<file path="src/rtl/data_check_if.sv">
// rtl/data_check_if.sv - Aurora RX AXI4-Stream beat bundle (no tready; every valid beat is consumed)
interface data_check_if;
    logic         tvalid;
    logic [255:0] tdata;
    logic [31:0]  tkeep;
    logic         tlast;

    modport master (output tvalid, output tdata, output tkeep, output tlast);
    modport slave  (input  tvalid, input  tdata, input  tkeep, input  tlast);
endinterface

</file>
<file path="src/rtl/data_check.sv">
// rtl/data_check.sv - RX pattern checker: incrementing {8{seq}} data, frame length and tkeep
module data_check #(
    parameter int FRAME_BEATS = 16,
    parameter int LOCK_BEATS  = 4
) (
    input  logic         axis_aclk,
    input  logic         axis_areset,
    input  logic         clear_cnt,
    data_check_if.slave  axis,
    output logic         locked,
    output logic         err_sticky,
    output logic [31:0]  beat_cnt,
    output logic [31:0]  frame_cnt,
    output logic [31:0]  data_err_cnt,
    output logic [15:0]  fmt_err_cnt,
    output logic [31:0]  first_err_data
);
    typedef enum logic [1:0] {HUNT, ACQUIRE, LOCKED} state_t;

    localparam logic [15:0] LAST_IDX = 16'(FRAME_BEATS - 1);
    localparam logic [15:0] LOCK_N   = 16'(LOCK_BEATS);

    state_t      state, state_nxt;
    logic [31:0] exp_seq, exp_nxt;
    logic [15:0] good_run, good_nxt;
    logic [1:0]  bad_run, bad_nxt;
    logic [15:0] beat_idx;

    logic [31:0] word0;
    logic        all_equal, good_beat, data_err, keep_err, len_err, any_err;
    logic [1:0]  fmt_inc;
    logic [16:0] fmt_sum;

    assign word0 = axis.tdata[31:0];

    always_comb begin
        all_equal = 1'b1;
        for (int i = 1; i < 8; i++) begin
            if (axis.tdata[i*32 +: 32] != word0) all_equal = 1'b0;
        end
    end

    assign good_beat = all_equal && (word0 == exp_seq);

    always_comb begin
        state_nxt = state;
        exp_nxt   = exp_seq;
        good_nxt  = good_run;
        bad_nxt   = bad_run;
        data_err  = 1'b0;
        if (axis.tvalid) begin
            case (state)
                HUNT: begin
                    if (all_equal) begin
                        exp_nxt   = word0 + 32'd1;
                        good_nxt  = 16'd1;
                        bad_nxt   = 2'd0;
                        state_nxt = ACQUIRE;
                    end
                end
                ACQUIRE: begin
                    if (good_beat) begin
                        exp_nxt = exp_seq + 32'd1;
                        if (good_run < LOCK_N) good_nxt = good_run + 16'd1;
                        if (good_run + 16'd1 >= LOCK_N) state_nxt = LOCKED;
                    end else begin
                        exp_nxt  = word0 + 32'd1;
                        good_nxt = 16'd1;
                    end
                end
                LOCKED: begin
                    if (good_beat) begin
                        exp_nxt = exp_seq + 32'd1;
                        bad_nxt = 2'd0;
                    end else begin
                        data_err = 1'b1;
                        exp_nxt  = word0 + 32'd1;
                        // Fourth consecutive miss: the stream is gone, start hunting again
                        if (bad_run == 2'd3) begin
                            state_nxt = HUNT;
                            bad_nxt   = 2'd0;
                            good_nxt  = 16'd0;
                        end else begin
                            bad_nxt = bad_run + 2'd1;
                        end
                    end
                end
                default: state_nxt = HUNT;
            endcase
        end
    end

    assign keep_err = axis.tvalid && (state == LOCKED) && (axis.tkeep != '1);
    assign len_err  = axis.tvalid && (state == LOCKED) &&
                      ((axis.tlast && (beat_idx != LAST_IDX)) ||
                       (!axis.tlast && (beat_idx == LAST_IDX)));
    assign fmt_inc  = {1'b0, keep_err} + {1'b0, len_err};
    assign fmt_sum  = {1'b0, fmt_err_cnt} + {15'd0, fmt_inc};
    assign any_err  = data_err || keep_err || len_err;
    assign locked   = (state == LOCKED);

    always_ff @(posedge axis_aclk) begin
        if (axis_areset) begin
            state          <= HUNT;
            exp_seq        <= '0;
            good_run       <= '0;
            bad_run        <= '0;
            beat_idx       <= '0;
            err_sticky     <= 1'b0;
            beat_cnt       <= '0;
            frame_cnt      <= '0;
            data_err_cnt   <= '0;
            fmt_err_cnt    <= '0;
            first_err_data <= '0;
        end else begin
            state    <= state_nxt;
            exp_seq  <= exp_nxt;
            good_run <= good_nxt;
            bad_run  <= bad_nxt;
            if (axis.tvalid) begin
                beat_idx <= (axis.tlast || beat_idx == LAST_IDX) ? 16'd0 : beat_idx + 16'd1;
            end
            // Clear wins over this cycle's counts, but the FSM above still tracks the beat
            if (clear_cnt) begin
                err_sticky     <= 1'b0;
                beat_cnt       <= '0;
                frame_cnt      <= '0;
                data_err_cnt   <= '0;
                fmt_err_cnt    <= '0;
                first_err_data <= '0;
            end else begin
                if (axis.tvalid && beat_cnt != '1) beat_cnt <= beat_cnt + 32'd1;
                if (axis.tvalid && axis.tlast && frame_cnt != '1) frame_cnt <= frame_cnt + 32'd1;
                if (data_err && data_err_cnt != '1) data_err_cnt <= data_err_cnt + 32'd1;
                fmt_err_cnt <= fmt_sum[16] ? 16'hFFFF : fmt_sum[15:0];
                if (any_err) begin
                    err_sticky <= 1'b1;
                    if (!err_sticky) first_err_data <= word0;
                end
            end
        end
    end
endmodule
</file>
<file path="src/flat_wrapper.sv">
// flat-port wrapper written by rule: the top's interface ports become plain ports
module data_check_flat 
#(
    parameter int FRAME_BEATS = 16,
    parameter int LOCK_BEATS  = 4
)
  (axis_aclk, axis_areset, clear_cnt, locked, err_sticky, beat_cnt, frame_cnt, data_err_cnt, fmt_err_cnt, first_err_data, axis_tvalid, axis_tdata, axis_tkeep, axis_tlast);
  data_check_if axis_i ();
  input  logic axis_aclk;
  input  logic axis_areset;
  input  logic clear_cnt;
  output logic locked;
  output logic err_sticky;
  output logic [31:0] beat_cnt;
  output logic [31:0] frame_cnt;
  output logic [31:0] data_err_cnt;
  output logic [15:0] fmt_err_cnt;
  output logic [31:0] first_err_data;
  input wire logic [$bits(axis_i.tvalid)-1:0] axis_tvalid;
  input wire logic [$bits(axis_i.tdata)-1:0] axis_tdata;
  input wire logic [$bits(axis_i.tkeep)-1:0] axis_tkeep;
  input wire logic [$bits(axis_i.tlast)-1:0] axis_tlast;
  assign axis_i.tvalid = axis_tvalid;
  assign axis_i.tdata = axis_tdata;
  assign axis_i.tkeep = axis_tkeep;
  assign axis_i.tlast = axis_tlast;
  data_check #(.FRAME_BEATS(FRAME_BEATS), .LOCK_BEATS(LOCK_BEATS)) u_core (.axis_aclk(axis_aclk), .axis_areset(axis_areset), .clear_cnt(clear_cnt), .axis(axis_i), .locked(locked), .err_sticky(err_sticky), .beat_cnt(beat_cnt), .frame_cnt(frame_cnt), .data_err_cnt(data_err_cnt), .fmt_err_cnt(fmt_err_cnt), .first_err_data(first_err_data));
endmodule
</file>
<file path="config.mk">
export PLATFORM = asap7
export DESIGN_NAME = data_check_flat
export DESIGN_NICKNAME = d
export VERILOG_FILES = /design/src/rtl/data_check_if.sv /design/src/rtl/data_check.sv /design/src/flat_wrapper.sv
export SDC_FILE = /design/constraint.sdc
export NUM_CORES = 1
export LEC_CHECK = 0
export BUFFER_PORTS_ARGS = -buffer_cell BUFx2_ASAP7_75t_R
export CORE_MARGIN = 1.2
export CORE_UTILIZATION = 46
export CORNER = WC
export CTS_BUF_LIST = BUFx2_ASAP7_75t_R
export CTS_CLUSTER_DIAMETER = 10
export DETAILED_ROUTE_END_ITERATION = 8
export PLACE_DENSITY_LB_ADDON = 0.2
export SYNTH_ARGS = -nofsm -noshare
export SYNTH_HDL_FRONTEND = slang
export SYNTH_SLANG_ARGS = --single-unit
</file>
<file path="constraint.sdc">
# times in ps, capacitances in fF
create_clock -name axis_aclk -period 1160 [get_ports axis_aclk]
set_input_delay 232 -clock axis_aclk [delete_from_list [all_inputs] [get_ports axis_aclk]]
set_output_delay 232 -clock axis_aclk [all_outputs]
set_load 0.5 [all_outputs]
</file>
<file path="asap7_excerpts/config.mk">
# Some lines of asap7/config.mk
# The design's config.mk overrides what is set with ?=.
export DONT_USE_CELLS          = *x1p*_ASAP7* *xp*_ASAP7*
export DONT_USE_CELLS          += SDF* ICG*
export IO_PLACER_H             ?= M4
export IO_PLACER_V             ?= M5
export PLACE_DENSITY ?= 0.60
export MIN_ROUTING_LAYER       ?= M2
export MIN_CLK_ROUTING_LAYER   ?= M4
export MAX_ROUTING_LAYER       ?= M7
</file>
<file path="asap7_excerpts/tech.lef">
# Some lines of asap7/lef/asap7_tech_1x_201209.lef
LAYER M2
  TYPE ROUTING ;
  DIRECTION HORIZONTAL ;
  WIDTH 0.018 ;
  PITCH 0.045 0.036 ;
END M2
LAYER M3
  TYPE ROUTING ;
  DIRECTION VERTICAL ;
  PITCH 0.036 ;
  WIDTH 0.018 ;
END M3
LAYER M4
  TYPE ROUTING ;
  DIRECTION HORIZONTAL ;
  PITCH 0.048 ;
  WIDTH 0.024 ;
END M4
LAYER M5
  TYPE ROUTING ;
  DIRECTION VERTICAL ;
  PITCH 0.048 ;
  WIDTH 0.024 ;
END M5
LAYER M6
  TYPE ROUTING ;
  DIRECTION HORIZONTAL ;
  PITCH 0.064 ;
  WIDTH 0.032 ;
END M6
LAYER M7
  TYPE ROUTING ;
  DIRECTION VERTICAL ;
  PITCH 0.064 ;
  WIDTH 0.032 ;
  TYPE ROUTING ;
  DIRECTION VERTICAL ;
END M7
# Some lines of asap7/lef/asap7sc7p5t_28_R_1x_220121a.lef
SITE asap7sc7p5t
  CLASS CORE ;
  SIZE 0.054 BY 0.270 ;
END asap7sc7p5t
</file>
<file path="asap7_excerpts/setRC.tcl">
# Some lines of asap7/setRC.tcl
# Resistance in kohm and capacitance in fF, per um of wire. Final timing uses extracted values instead.
set_layer_rc -layer M2 -resistance 4.62311E-02 -capacitance 1.84542E-01
set_layer_rc -layer M3 -resistance 3.63251E-02 -capacitance 1.53955E-01
set_layer_rc -layer M4 -resistance 2.03083E-02 -capacitance 1.89434E-01
set_layer_rc -layer M5 -resistance 1.93005E-02 -capacitance 1.71593E-01
set_layer_rc -layer M6 -resistance 1.18619E-02 -capacitance 1.76146E-01
set_layer_rc -layer M7 -resistance 1.25311E-02 -capacitance 1.47030E-01
set_wire_rc -signal -resistance 3.23151E-02 -capacitance 1.73323E-01
set_wire_rc -clock -resistance 5.13971E-02 -capacitance 1.44549E-01
</file>
<file path="asap7_excerpts/cells.lib">
/* Parts of the Liberty data used for synthesis and timing (excerpt, values as in the source).
   Cells: for some kinds of gate, the type with the most instances after synthesis of the first run.
   Some cells of the worst setup path after synthesis of the first run are included. Some of that
   path's arcs have their delay table, with only the index points near the path's slews and loads.
   Of an arc's conditions, only those that set its delay on the path are kept. All files have the
   units and conditions of the first. Other cells, attributes and tables are omitted. */
/* asap7/lib/NLDM/asap7sc7p5t_AO_RVT_SS_nldm_211120.lib.gz */
library (asap7sc7p5t_AO_RVT_SS_nldm_211120) {
  delay_model : table_lookup;
  capacitive_load_unit (1,ff);
  leakage_power_unit : "1pW";
  time_unit : "1ps";
  voltage_unit : "1V";
  nom_temperature : 100;
  nom_voltage : 0.63;
  operating_conditions (PVT_0P63V_100C) {
    process : 1;
    temperature : 100;
    voltage : 0.63;
  }
  lu_table_template (delay_template_7x7_x1) {
    variable_1 : input_net_transition;
    variable_2 : total_output_net_capacitance;
  }
  cell (AO21x1_ASAP7_75t_R) {
    area : 0.08748;
    pin (Y) {
      direction : output;
      function : "(A1 * A2) + (B)";
      timing () {
        related_pin : "B";
        timing_sense : positive_unate;
        timing_type : combinational;
        when : "(!A1 * A2)";
        cell_rise (delay_template_7x7_x1) {
          index_1 ("40, 80");
          index_2 ("0.72, 1.44, 2.88");
          values ( \
            "30.6768, 35.6699, 45.143", \
            "38.6171, 43.681, 53.1996" \
          );
        }
      }
    }
    pin (A1) {
      direction : input;
      capacitance : 0.514506;
    }
    pin (A2) {
      direction : input;
      capacitance : 0.528252;
    }
    pin (B) {
      direction : input;
      capacitance : 0.529141;
    }
  }
}
/* asap7/lib/NLDM/asap7sc7p5t_INVBUF_RVT_SS_nldm_220122.lib.gz */
library (asap7sc7p5t_INVBUF_RVT_SS_nldm_211120) {
  cell (BUFx2_ASAP7_75t_R) {
    area : 0.0729;
    leakage_power () {
      value : 1885.9;
    }
    pin (Y) {
      direction : output;
      function : "A";
    }
    pin (A) {
      direction : input;
      capacitance : 0.5065;
    }
  }
  cell (INVx1_ASAP7_75t_R) {
    area : 0.04374;
    leakage_power () {
      value : 707.158;
    }
    pin (Y) {
      direction : output;
      function : "!A";
    }
    pin (A) {
      direction : input;
      capacitance : 0.578766;
    }
  }
}
/* asap7/lib/NLDM/asap7sc7p5t_SEQ_RVT_SS_nldm_220123.lib */
library (asap7sc7p5t_SEQ_RVT_SS_nldm_220123) {
  cell (DFFHQNx1_ASAP7_75t_R) {
    area : 0.2916;
    leakage_power () {
      value : 3148.24;
    }
    pin (QN) {
      direction : output;
      function : "IQN";
    }
    pin (CLK) {
      direction : input;
      capacitance : 0.446638;
    }
    pin (D) {
      direction : input;
      capacitance : 0.524726;
    }
    ff (IQN,IQNN) {
      clocked_on : "CLK";
      next_state : "!D";
    }
  }
}
/* asap7/lib/NLDM/asap7sc7p5t_SIMPLE_RVT_SS_nldm_211120.lib.gz */
library (asap7sc7p5t_SIMPLE_RVT_SS_nldm_211120) {
  lu_table_template (delay_template_7x7_x1) {
    variable_1 : input_net_transition;
    variable_2 : total_output_net_capacitance;
  }
  cell (AND2x2_ASAP7_75t_R) {
    area : 0.08748;
    pin (Y) {
      direction : output;
      function : "(A * B)";
      timing () {
        related_pin : "B";
        timing_sense : positive_unate;
        timing_type : combinational;
        cell_rise (delay_template_7x7_x1) {
          index_1 ("10, 20, 40");
          index_2 ("1.44, 2.88");
          values ( \
            "29.6422, 35.3243", \
            "32.8624, 38.5289", \
            "39.1545, 44.7979" \
          );
        }
      }
    }
    pin (A) {
      direction : input;
      capacitance : 0.447496;
    }
    pin (B) {
      direction : input;
      capacitance : 0.490388;
    }
  }
  cell (FAx1_ASAP7_75t_R) {
    area : 0.20412;
    pin (CON) {
      direction : output;
      function : "(!A * !B) + (!A * !CI) + (!B * !CI)";
      timing () {
        related_pin : "CI";
        timing_sense : negative_unate;
        timing_type : combinational;
        when : "(A * !B)";
        cell_fall (delay_template_7x7_x1) {
          index_1 ("20, 40");
          index_2 ("1.44, 2.88");
          values ( \
            "31.3667, 44.2687", \
            "38.2585, 50.8605" \
          );
        }
      }
    }
    pin (SN) {
      direction : output;
      function : "(A * B * !CI) + (A * !B * CI) + (!A * B * CI) + (!A * !B * !CI)";
    }
    pin (A) {
      direction : input;
      capacitance : 1.68142;
    }
    pin (B) {
      direction : input;
      capacitance : 1.83977;
    }
    pin (CI) {
      direction : input;
      capacitance : 1.3961;
    }
  }
  cell (NAND2x1_ASAP7_75t_R) {
    area : 0.08748;
    pin (Y) {
      direction : output;
      function : "(!A) + (!B)";
      timing () {
        related_pin : "A";
        timing_sense : negative_unate;
        timing_type : combinational;
        cell_fall (delay_template_7x7_x1) {
          index_1 ("20, 40, 80");
          index_2 ("1.44, 2.88");
          values ( \
            "18.1063, 24.5065", \
            "22.4295, 29.7093", \
            "28.7459, 37.6811" \
          );
        }
      }
    }
    pin (A) {
      direction : input;
      capacitance : 0.924899;
    }
    pin (B) {
      direction : input;
      capacitance : 0.924444;
    }
  }
  cell (NOR3x1_ASAP7_75t_R) {
    area : 0.16038;
    pin (Y) {
      direction : output;
      function : "(!A * !B * !C)";
      timing () {
        related_pin : "C";
        timing_sense : negative_unate;
        timing_type : combinational;
        cell_rise (delay_template_7x7_x1) {
          index_1 ("40, 80");
          index_2 ("0.72, 1.44, 2.88, 5.76");
          values ( \
            "25.4765, 30.6285, 40.1419, 58.655", \
            "29.5072, 35.5174, 46.3672, 66.1259" \
          );
        }
      }
    }
    pin (A) {
      direction : input;
      capacitance : 1.23665;
    }
    pin (B) {
      direction : input;
      capacitance : 1.19875;
    }
    pin (C) {
      direction : input;
      capacitance : 1.15363;
    }
  }
  cell (OR5x1_ASAP7_75t_R) {
    area : 0.11664;
    pin (Y) {
      direction : output;
      function : "(A) + (B) + (C) + (D) + (E)";
      timing () {
        related_pin : "E";
        timing_sense : positive_unate;
        timing_type : combinational;
        cell_fall (delay_template_7x7_x1) {
          index_1 ("20, 40, 80");
          index_2 ("1.44, 2.88");
          values ( \
            "80.7947, 91.9709", \
            "83.8743, 95.0801", \
            "89.0235, 100.183" \
          );
        }
      }
    }
    pin (A) {
      direction : input;
      capacitance : 0.483058;
    }
    pin (B) {
      direction : input;
      capacitance : 0.434739;
    }
    pin (C) {
      direction : input;
      capacitance : 0.433194;
    }
    pin (D) {
      direction : input;
      capacitance : 0.434474;
    }
    pin (E) {
      direction : input;
      capacitance : 0.47167;
    }
  }
  cell (XNOR2x2_ASAP7_75t_R) {
    area : 0.16038;
    leakage_power () {
      value : 3279.96;
    }
    pin (Y) {
      direction : output;
      function : "(A * B) + (!A * !B)";
    }
    pin (A) {
      direction : input;
      capacitance : 0.902191;
    }
    pin (B) {
      direction : input;
      capacitance : 0.858791;
    }
  }
}
</file>
# [Use of the excerpt's cells after synthesis of the first run]
[synth_cell_usage] cell="XNOR2x2" count=245 area_um2=39.293
[synth_cell_usage] cell="DFFHQNx1" count=213 area_um2=62.111
[synth_cell_usage] cell="BUFx2" count=170 area_um2=12.393
[synth_cell_usage] cell="INVx1" count=167 area_um2=7.305
[synth_cell_usage] cell="NAND2x1" count=86 area_um2=7.523
[synth_cell_usage] cell="AO21x1" count=66 area_um2=5.774
[synth_cell_usage] cell="AND2x2" count=40 area_um2=3.499
[synth_cell_usage] cell="OR5x1" count=16 area_um2=1.866
[synth_cell_usage] cell="NOR3x1" count=4 area_um2=0.642
[synth_cell_usage] cell="FAx1" count=1 area_um2=0.204
[synth_cell_usage] cell="other types (21)" count=601 area_um2=65.450
[synth_cell_usage] cell="total" count=1609 area_um2=206.059

# [Slew, load and delay along the worst setup path after synthesis of the first run]
# Ideal clock, no wire load.
[synth_launch] path_type="input to register" port_arrival_ps=232.0
[synth_arcs] cell="BUFx2" pins="A to Y" edges="rise to rise" in_slew_ps=0.0 load_fF=7.21 cell_delay_ps=42.2
[synth_arcs] cell="AND3x1" pins="B to Y" edges="rise to rise" in_slew_ps=56.5 load_fF=0.51 cell_delay_ps=43.5
[synth_arcs] cell="BUFx2" pins="A to Y" edges="rise to rise" in_slew_ps=18.3 load_fF=6.47 cell_delay_ps=46.5
[synth_arcs] cell="NAND2x1" pins="A to Y" edges="rise to fall" in_slew_ps=51.3 load_fF=1.50 cell_delay_ps=24.5
[synth_arcs] cell="INVx1" pins="A to Y" edges="fall to rise" in_slew_ps=24.0 load_fF=1.39 cell_delay_ps=21.0
[synth_arcs] cell="FAx1" pins="CI to CON" edges="rise to fall" in_slew_ps=26.5 load_fF=2.75 cell_delay_ps=45.2
[synth_arcs] cell="OR5x1" pins="E to Y" edges="fall to fall" in_slew_ps=71.1 load_fF=2.68 cell_delay_ps=97.5
[synth_arcs] cell="OR4x1" pins="D to Y" edges="fall to fall" in_slew_ps=47.2 load_fF=1.26 cell_delay_ps=68.6
[synth_arcs] cell="OR2x2" pins="B to Y" edges="fall to fall" in_slew_ps=28.6 load_fF=2.16 cell_delay_ps=44.1
[synth_arcs] cell="OR3x1" pins="C to Y" edges="fall to fall" in_slew_ps=21.3 load_fF=1.92 cell_delay_ps=55.0
[synth_arcs] cell="OR2x2" pins="B to Y" edges="fall to fall" in_slew_ps=31.1 load_fF=3.27 cell_delay_ps=48.6
[synth_arcs] cell="OR3x1" pins="C to Y" edges="fall to fall" in_slew_ps=27.0 load_fF=3.64 cell_delay_ps=66.2
[synth_arcs] cell="NOR3x1" pins="C to Y" edges="fall to rise" in_slew_ps=47.9 load_fF=1.56 cell_delay_ps=32.4
[synth_arcs] cell="BUFx2" pins="A to Y" edges="rise to rise" in_slew_ps=47.0 load_fF=5.15 cell_delay_ps=51.5
[synth_arcs] cell="AO21x1" pins="B to Y" edges="rise to rise" in_slew_ps=42.6 load_fF=0.49 cell_delay_ps=29.6
[synth_arcs] cell="AND2x2" pins="B to Y" edges="rise to rise" in_slew_ps=15.3 load_fF=0.52 cell_delay_ps=27.8
[synth_path_end] arrival_time_ps=976.3 required_ps=1131.9 path_slack_ps=155.6

==> out/metrics.yaml, run 1 <==
global_route:
  grt_pass1_wl_mm: 8.51
  grt_overflow: 0
  grt.total_usage: 0.122
  grt_pass1_vias: 15000
  grt_max_degree: 92
cells_and_area:
  drive_above_1_share: 0.513
  syn_to_final_growth_pct: 14.2
  diodes: 0
  fin_area_um2: 235
  fin_nets: 2220
  stdcell_count: 2102
  fin_util: 0.536
worst_setup_path:
  cp-endpoint: "u_core.fmt_err_cnt[10]"
  worstPathMaxFanout: 12
  required_ps: 1276
  r2r_slack_ps: 157
  reg2reg_depth: 16
  reg2reg_from: "u_core.beat_idx[12]"
  criticalPathCategory: "flop to flop"
  startpoint: "u_core.beat_idx[12]"
  timing.rr.end: "u_core.fmt_err_cnt[10]"
  end_kind: "flop"
  crit_arrival_ps: 1119
  cp-start-kind: "flop"
synthesis:
  yosysTopAreaCell: "DFFHQNx1"
  synth.distinct_cells: 31
  yosysMostFrequentCell: "XNOR2x2"
  synthCells: 1609
  synth_nets: 1903
  ys_seq_elements: 213
  syn_avg_cell_area_um2: 0.128
  ys.flop_type: "DFFHQNx1"
  synth.top_cells.by_area: "DFFHQNx1 (30%), XNOR2x2 (19%), BUFx2 (6.0%)"
  synth.cell_area_um2: 206
  synth.top_cell.area_share: 0.301
  seq_area_frac_synth: 0.301
  yosys_warnings: 1
  ys_top_cells_by_count: "XNOR2x2 (245), DFFHQNx1 (213), BUFx2 (170)"
  ys_async_sr_fraction: 0
status:
  status: "completed"
flow_run:
  max_cap_viol_count: 0
cts:
  cts_buffers: 39
  ctsResizeCount: 0
  cts.sinks: 213
  clk_pin_slew_worst_paths_ps: 41
  htreeDepth: 2
  cts_tree: "done"
  cts_hold_buf: 0
  clk_latency_ps: 148
  ctsLongestPathBuffers: 3
  cts_setup_buffers: 0
  clockRootBuffer: "BUFx2"
sta:
  rsz0062_at_grt: "false"
  setup_tns_ps: 0
  setup_viol: 0
  tightestPinTransition_ps: 267
  min_period_ps: 1003
  finalMaxSlewViolations: 0
  hold_viol: 0
  clock.fmax_ghz: 0.997
  fin_crit_sh: 0.865
  relSlewSlack: 0.165
  finalClockSkew_ps: 22.4
drt:
  antenna_left: 0
  drtIter0Drc: 285
  viasPerCell: 7.50
  wire_per_inst_um: 2.77
  drc_errors: 0
  first_pass_iters: 4
  wirelength_mm: 5.82
  vias: 15800
power_and_ir_drop:
  power.total_uw: 338
  leakagePower_uw: 3.07
  ir_worst_vdd_uv: 665
  power_density_nw_per_um2: 1440
die:
  die_w_um: 23.6
  initial_core_util: 0.469
  ios: 439
  core_area_um2: 439
  die_area_um2: 555
  dieHeight_um: 23.6
  num_rows: 77
placement:
  gp_congestion: 0.580
  placed_area_um2: 231
  dp.cells: 2039
  dp_hpwl_mm: 4.60
  port_buffers: 438
worst_hold_path:
  hold_path_class: "flop to flop"
power breakdown:
group          switching, uW  internal [uW]  leakage (uW)
Sequential             0.222            170         0.534
Clock                   61.3           39.4        0.0589
Combinational           26.7           37.3          2.47
layout make-up:
type,instances,area (um^2)
Clock buffer,58,4.23
Clock inverter,5,0.321
Fill cell,2309,204
Inverter,167,7.30
Multi-Input combinational cell,1057,124
Sequential cell,213,62.1
Tap cell,154,4.49
Timing Repair Buffer,448,32.8
cell families (layout without fill, tap and decap cells):
| kind of cell | after synthesis | in the layout | synth area share |
|---|---|---|---|
| flops | 213 | 213 | 0.301 |
| xor+xnor | 299 | 299 | 0.233 |
| compound gates | 245 | 245 | 0.130 |
| fa+ha+maj | 1 | 1 | 0.000991 |
| simple gates | 512 | 512 | 0.238 |
| buf+inv | 339 | 678 | 0.0969 |
metal layers:
layer,vias up,global-route usage,wire [um]
M1,6038,-,-
M5,0,0.0323,226
M3,1071,0.244,2690
M2,8452,0.240,2010
M6,0,0,0
M7,-,0,0
M4,203,0.0801,894
how the worst min path moves through the flow:
stage	from	end	slack, ps	depth (start not counted)
3_3_place_gp	u_core.beat_cnt[31]	u_core.beat_cnt[31]	83	1
4_1_cts	u_core.beat_cnt[31]	u_core.beat_cnt[31]	84	1
3_5_place_dp	u_core.good_run[7]	u_core.good_run[7]	84	1
5_1_grt	u_core.beat_cnt[31]	u_core.beat_cnt[31]	87	1
6_report	u_core.beat_cnt[31]	u_core.beat_cnt[31]	84	1
2_1_floorplan	u_core.good_run[15]	u_core.good_run[15]	81	1
through the flow:
stage | hold slack [ps] | setup slack [ps]
finish | 84.4 | 157
global placement | 83.2 | 91.6
detailed placement | 84.2 | 86.4
floorplan | 80.7 | 156
CTS | 84.3 | 157
global route | 87.3 | 124
sequential cells by signal, indices dropped and copies added (netlist names):
register / flops
u_core.beat_cnt: 32
u_core.state: 2
u_core.fmt_err_cnt: 16
u_core.frame_cnt: 32
u_core.first_err_data: 32
u_core.err_sticky: 1
u_core.exp_seq: 32
u_core.good_run: 16
u_core.data_err_cnt: 32
u_core.bad_run: 2
u_core.beat_idx: 16
cell usage in the layout (no fill, tap or decap), types with 54 or more instances in the layout:
master and n:
BUFx2 503, XNOR2x2 245, DFFHQNx1 212, INVx1 167, AND4x1 92, OA211x2 91, NAND2x1 86, AND3x1 80
AO21x1 65, XOR2x2 54
worst max-delay path, cell delays in order (launching register included):
cell      delay (ps)
DFFHQNx1         108
AND4x1            54
AND5x1            62
AND5x1            70
XOR2x2            41
NAND2x1           17
INVx1             26
FAx1              49
OR5x1            101
OR4x1             71
OR2x2             45
OR3x1             57
OR2x2             51
OR3x1             68
NOR3x1            76
AO21x1            45
AND2x2            29
Power figures use the tool's default switching activity.
==> run 2: changes to the inputs <==
CTS_BUF_LIST = BUFx16f_ASAP7_75t_R   (was BUFx2_ASAP7_75t_R)
PLACE_DENSITY = 0.72   (was default)
PLACE_DENSITY_LB_ADDON = default   (was 0.2)
==> run 2 against run 1 <==
Compared with the run above:
- critical path type unchanged
- critical endpoint is now u_core.fmt_err_cnt[6]
- non-clock buffer count rose by 1
- critical path depth did not move
- combinational power barely moved
- clock power rose by 37%
- die area did not move
- register-to-register slack improved by 24 ps
- power rose by 11%
- sequential share of layout area fell by 0.15 points
==> out/metrics.yaml, run 2 (same netlist as run 1, synthesis figures left out) <==
cells_and_area:
  fin_nets: 2196  # -1.1%
  drive_above_1_share: 0.502  # -0.0110
  final_cell_mix: "BUFx2 (446), XNOR2x2 (245), DFFHQNx1 (212), INVx1 (169), AND4x1 (92)"
  diodes: 0  # unchanged
  syn_to_final_growth_pct: 14.8
  final_common_cell: "BUFx2"
cts:
  ctsLongestPathBuffers: 3  # unchanged
  cts_buffers: 14  # -64%
  cts.sinks: 213  # unchanged
  ctsResizeCount: 0  # unchanged
  htreeDepth: 1  # -1
  clk_latency_ps: 94  # -53 ps
  clk_pin_slew_worst_paths_ps: 22  # -19 ps
  cts_hold_buf: 0  # unchanged
  clockRootBuffer: "BUFx16f"
  cts_setup_buffers: 0  # unchanged
  cts_tree: "done"
die:
  initial_core_util: 0.469  # unchanged
  core_area_um2: 439  # unchanged
  die_area_um2: 555  # unchanged
  ios: 439  # unchanged
  dieHeight_um: 23.6  # unchanged
  num_rows: 77  # unchanged
  die_w_um: 23.6  # unchanged
sta:
  setup_tns_ps: 0  # unchanged
  worst_slack_ps: 182  # +24.5 ps
  setup_viol: 0  # unchanged
  relSlewSlack: 0.153  # -0.0124
  rsz0062_at_grt: "false"
  tightestPinTransition_ps: 271  # +3.95 ps
  clock.fmax_ghz: 1.02  # +2.5%
  finalClockSkew_ps: 9.64  # -12.8 ps
  hold_viol: 0  # unchanged
  min_period_ps: 978  # -24.5 ps
  fin_crit_sh: 0.844  # -0.0211
  finalMaxSlewViolations: 0  # unchanged
status:
  status: "completed"
worst_setup_path:
  worstPathMaxFanout: 12  # unchanged
  criticalPathCategory: "flop to flop"
  crit_arrival_ps: 1050  # -69 ps
  end_kind: "flop"
  required_ps: 1231  # -45 ps
  cp-start-kind: "flop"
global_route:
  grt_pass1_vias: 14600  # -2.2%
  grt_max_degree: 79  # -14%
  grt.total_usage: 0.119  # -0.00264
  grt_overflow: 0  # unchanged
  grt_pass1_wl_mm: 8.37  # -1.7%
placement:
  dp_hpwl_mm: 4.58  # -0.30%
  dp_slack_ps: 86.0  # -0.446 ps
  port_buffers: 438  # unchanged
  gp_congestion: 0.597  # +2.9%
flow_run:
  max_cap_viol_count: 0  # unchanged
drt:
  first_pass_iters: 4  # unchanged
  vias: 15800  # +0.50%
  drtIter0Drc: 328  # +15%
  wirelength_mm: 5.77  # -0.89%
  viasPerCell: 7.68  # +2.4%
  wire_per_inst_um: 2.79  # +0.98%
  drc_errors: 0  # unchanged
  antenna_left: 0  # unchanged
power_and_ir_drop:
  leakagePower_uw: 3.13  # +2.1%
  power_density_nw_per_um2: 1590  # +11%
  ir_worst_vdd_uv: 1100  # +65%
worst_hold_path:
  hold_path_class: "flop to flop"
==> run 2: critical path, cell delays in order, from the launching register on <==
cell      delay [ps]
DFFHQNx1         101
AND4x1            54
AND5x1            61
AND5x1            69
XOR2x2            40
NAND2x1           17
INVx1             21
FAx1              48
OR5x1            102
OR4x1             70
OR2x2             45
OR3x1             56
OR2x2             50
OR3x1             68
NOR3x1            76
AO21x1            46
AND2x2            29
==> run 2: area by class of cell <==
cell class / count / area [um^2]
multi-input combinational: 1057 / 124
clock inverter: 7 / 0.656
clock buffer: 16 / 5.13
tap: 154 / 4.49
fill: 2185 / 202
inverter: 167 / 7.30
timing repair buffer: 449 / 32.8
sequential: 213 / 62.1
==> run 2: final timing paths <==
path | from | end | slack (ps) | depth (start not counted)
setup / recovery | u_core.beat_idx[12] | u_core.fmt_err_cnt[6] | 182 | 16
hold / removal | u_core.beat_cnt[31] | u_core.beat_cnt[31] | 85 | 1
setup reg to reg | u_core.beat_idx[12] | u_core.fmt_err_cnt[6] | 182 | 16
hold reg to reg | u_core.beat_cnt[31] | u_core.beat_cnt[31] | 85 | 1
==> run 2: stage by stage <==
stage | power, uW | hold slack [ps] | instance area [um^2] | instances | util
final | 377 | 84.7 | 237 | 2063 | 0.539
after global routing | 385 | 88.0 | 237 | 2063 | 0.539
after CTS | 378 | 85.1 | 237 | 2063 | 0.539
after detailed placement | 244 | 84.5 | 231 | 2040 | 0.526
after global placement | 244 | 83.6 | 231 | 2040 | 0.526
after floorplan | 223 | 80.7 | 206 | 1609 | -
==> run 2: routing by layer <==
metal	GRT usage	vias to the layer above	wire length, um
M7	0	-	0
M3	0.236	1193	2660
M4	0.0712	218	927
M6	0	0	1
M2	0.242	8455	1920
M1	-	5975	-
M5	0.0335	2	254
==> run 2: where the power goes <==
group	internal (uW)	leakage, uW	total (uW)	switching, uW
combinational	37.2	2.48	66.5	26.8
clock	76.0	0.120	138	61.6
sequential	172	0.534	173	0.227
==> run 3: changes to the inputs <==
ABC_AREA = 1   (was default)
PLACE_DENSITY = 0.7   (was 0.72)
clock period = 960 ps   (was 1160 ps; I/O delays follow)
==> run 3 against run 2 <==
Compared with the run above:
- clock power is 31% higher
- count of clock-buffer cells in the layout grew 1
- cell area is 31% higher
- hold slack worse by 7.2 ps
- critical path type unchanged
- global-route usage decreased by 1.8 points
- register-to-register slack lost 64 ps
- largest power group unchanged
- critical endpoint is now u_core.fmt_err_cnt[15]
==> out/metrics.yaml, run 3 <==
cells_and_area:
  syn_to_final_growth_pct: 12.7
  final_cell_mix: "BUFx2 (452), NAND2x1 (328), NOR2x1 (289), INVx1 (226)"
  diodes: 0  # unchanged
  final_common_cell: "BUFx2"
  drive_above_1_share: 0.402  # -0.100
  stdcell_count: 2776  # +35%
  fin_nets: 2884  # +31%
sta:
  finalClockSkew_ps: 8.41  # -1.24 ps
  finalMaxSlewViolations: 0  # unchanged
  tightestPinTransition_ps: 273  # +1.97 ps
  rsz0062_at_grt: "false"
  relSlewSlack: 0.147  # -0.00617
  setup_viol: 0  # unchanged
  whs_ps: 77.5  # -7.20 ps
  setup_tns_ps: 0  # unchanged
  min_period_ps: 842  # -136 ps
  fin_crit_sh: 0.877  # +0.0337
  hold_viol: 0  # unchanged
  clock.fmax_ghz: 1.19  # +16%
synthesis:
  synth_xor_area_frac: 0.236  # +0.00362
  synth_simple_gate_area_frac: 0.316  # +0.0786
  seq_area_frac_synth: 0.226  # -0.0753
  ys_async_sr_fraction: 0  # unchanged
  yosysTopAreaCell: "DFFHQNx1"
  synth_compound_area_frac: 0.142  # +0.0115
  yosysMostFrequentCell: "NAND2x1"
  synth_adder_area_share: 0.000743  # -0.000248
  synth.distinct_cells: 39  # +26%
  synth_nets: 2511  # +32%
  synth.top_cells.by_area: "DFFHQNx1 (23%), XOR2x2 (12%), XNOR2x2 (11%)"
  synth.cell_area_um2: 275  # +33%
  ys_top_cells_by_count: "NAND2x1 (328), NOR2x1 (289), INVx1 (226)"
  ys_seq_elements: 213  # unchanged
  ys.flop_type: "DFFHQNx1"
  synth.top_cell.area_share: 0.226  # -0.0753
  syn_avg_cell_area_um2: 0.124  # -3.2%
  synth_comb_area_leader: "simple AND/OR/NAND/NOR gates"
  synthCells: 2217  # +38%
  yosys_warnings: 1  # unchanged
power_and_ir_drop:
  power_density_nw_per_um2: 1640  # +3.0%
  ir_worst_vdd_uv: 1150  # +4.3%
  leakagePower_uw: 3.73  # +19%
worst_setup_path:
  crit_buf_inv: 1  # unchanged
  r2r_slack_ps: 118  # -64 ps
  crit_path_max_incr_delay_ps: 98  # -3 ps
  criticalPathCategory: "flop to flop"
  timing.rr.end: "u_core.fmt_err_cnt[15]"
  critPathTopFamily: "simple AND/OR/NAND/NOR gates"
  startpoint: "u_core.beat_idx[0]"
  reg2reg_from: "u_core.beat_idx[0]"
  end_kind: "flop"
  crit_top_cell: "NOR2x1"
  required_ps: 1051  # -180 ps
  crit_arrival_ps: 933  # -117 ps
  slowest_stage: "DFFHQNx1"
  cp_cell_sequence: "NOR2x1 > AND3x1 > AND5x1 > NAND2x1 > NOR2x1 > NOR2x1 > FAx1 > OR2x2 > NOR2x1 > NAND2x1 > NOR2x1 > NAND2x1 > NOR2x1 > NAND2x1 > NOR2x1 > NAND2x1 > NOR2x1 > NAND2x1 > INVx1 > NAND2x1 > NOR2x1 > OA21x2"
  worstPathMaxFanout: 3  # -9
  cp-start-kind: "flop"
  reg2reg_depth: 22  # +6
drt:
  drtIter0Drc: 200  # -39%
  vias: 18900  # +20%
  antenna_left: 0  # unchanged
  drc_errors: 0  # unchanged
  wire_per_inst_um: 2.23  # -20%
  wirelength_mm: 6.20  # +7.6%
  first_pass_iters: 4  # unchanged
  viasPerCell: 6.82  # -11%
global_route:
  grt_pass1_vias: 18300  # +25%
  grt_pass1_wl_mm: 9.48  # +13%
  use_m3: 0.206  # -0.0305
  grt_overflow: 0  # unchanged
  busiest_layer: "M2"
  use_m4: 0.0442  # -0.0269
  grt_max_degree: 60  # -24%
  grt_use_m2: 0.215  # -0.0271
  grt.total_usage: 0.101  # -0.0184
placement:
  port_buffers: 438  # unchanged
  gp_congestion: 0.578  # -3.2%
  dp_hpwl_mm: 5.08  # +11%
  dp.cells: 2750  # +35%
die:
  initial_core_util: 0.469  # about the same
  dieHeight_um: 26.8  # +14%
  num_rows: 89  # +16%
  ios: 439  # unchanged
  core_area_um2: 585  # +33%
  die_w_um: 26.8  # +14%
  die_area_um2: 720  # +30%
status:
  status: "completed"
cts:
  cts_setup_buffers: 0  # unchanged
  clk_pin_slew_worst_paths_ps: 22  # about the same
  clockRootBuffer: "BUFx16f"
  cts_buffers: 16  # +2
  clk_latency_ps: 96  # +2 ps
  cts_tree: "done"
  cts_hold_buf: 0  # unchanged
  ctsLongestPathBuffers: 3  # unchanged
  htreeDepth: 1  # unchanged
  cts.sinks: 213  # unchanged
  ctsResizeCount: 0  # unchanged
worst_hold_path:
  hold_path_depth: 1  # unchanged
  hold_path_startpoint: "u_core.beat_cnt[29]"
  whs_endpoint: "u_core.beat_cnt[29]"
  hold_path_class: "flop to flop"
flow_run:
  max_cap_viol_count: 0  # unchanged
-- run 3: cell type report --
cell class,count,area (um^2)
fill,3022,276
multi-input combinational,1659,191
sequential,213,62.1
timing repair buffer,462,34.1
inverter,238,10.7
clock buffer,17,5.45
tap,178,5.19
clock inverter,9,1.12
-- run 3: kinds of logic after synthesis --
logic type / Yosys count
buffers and inverters: 345
and+or+nand+nor: 915
xor gates and xnor gates: 404
DFF: 213
adders and majority gates: 1
AOI/OAI and AO/OA: 339
-- run 3: how the worst max path moves through the flow --
| stage | endpoint | slack, ps | depth (start not counted) |
|---|---|---|---|
| after detailed placement | u_core.fmt_err_cnt[14] | 30 | 22 |
| after global routing | u_core.fmt_err_cnt[15] | 71 | 22 |
| after global placement | u_core.fmt_err_cnt[14] | 36 | 22 |
| after floorplan | u_core.fmt_err_cnt[10] | 59 | 21 |
| after CTS | u_core.fmt_err_cnt[15] | 120 | 22 |
| final | u_core.fmt_err_cnt[15] | 118 | 22 |
-- run 3: report_power, final --
group	switching [uW]	total (uW)	internal, uW	leakage (uW)
logic	52.3	118	62.5	3.06
clock network	81.4	181	99.1	0.133
registers	0.589	209	208	0.534
-- run 3: metal layers --
| metal | share of wire | routed length (um) |
|---|---|---|
| M6 | 0 | 0 |
| M4 | 0.11 | 703 |
| M5 | 0.038 | 238 |
| M7 | 0 | 0 |
| M3 | 0.47 | 2950 |
| M2 | 0.37 | 2310 |
-- run 3: stage by stage --
step | area (um^2) | worst slack [ps] | power, uW | utilization
2_1_floorplan | 275 | 58.5 | 310 | -
3_3_place_gp | 303 | 35.8 | 333 | 0.518
4_1_cts | 310 | 120 | 511 | 0.529
5_1_grt | 310 | 70.7 | 522 | 0.529
3_5_place_dp | 303 | 29.7 | 334 | 0.518
6_report | 310 | 118 | 508 | 0.529
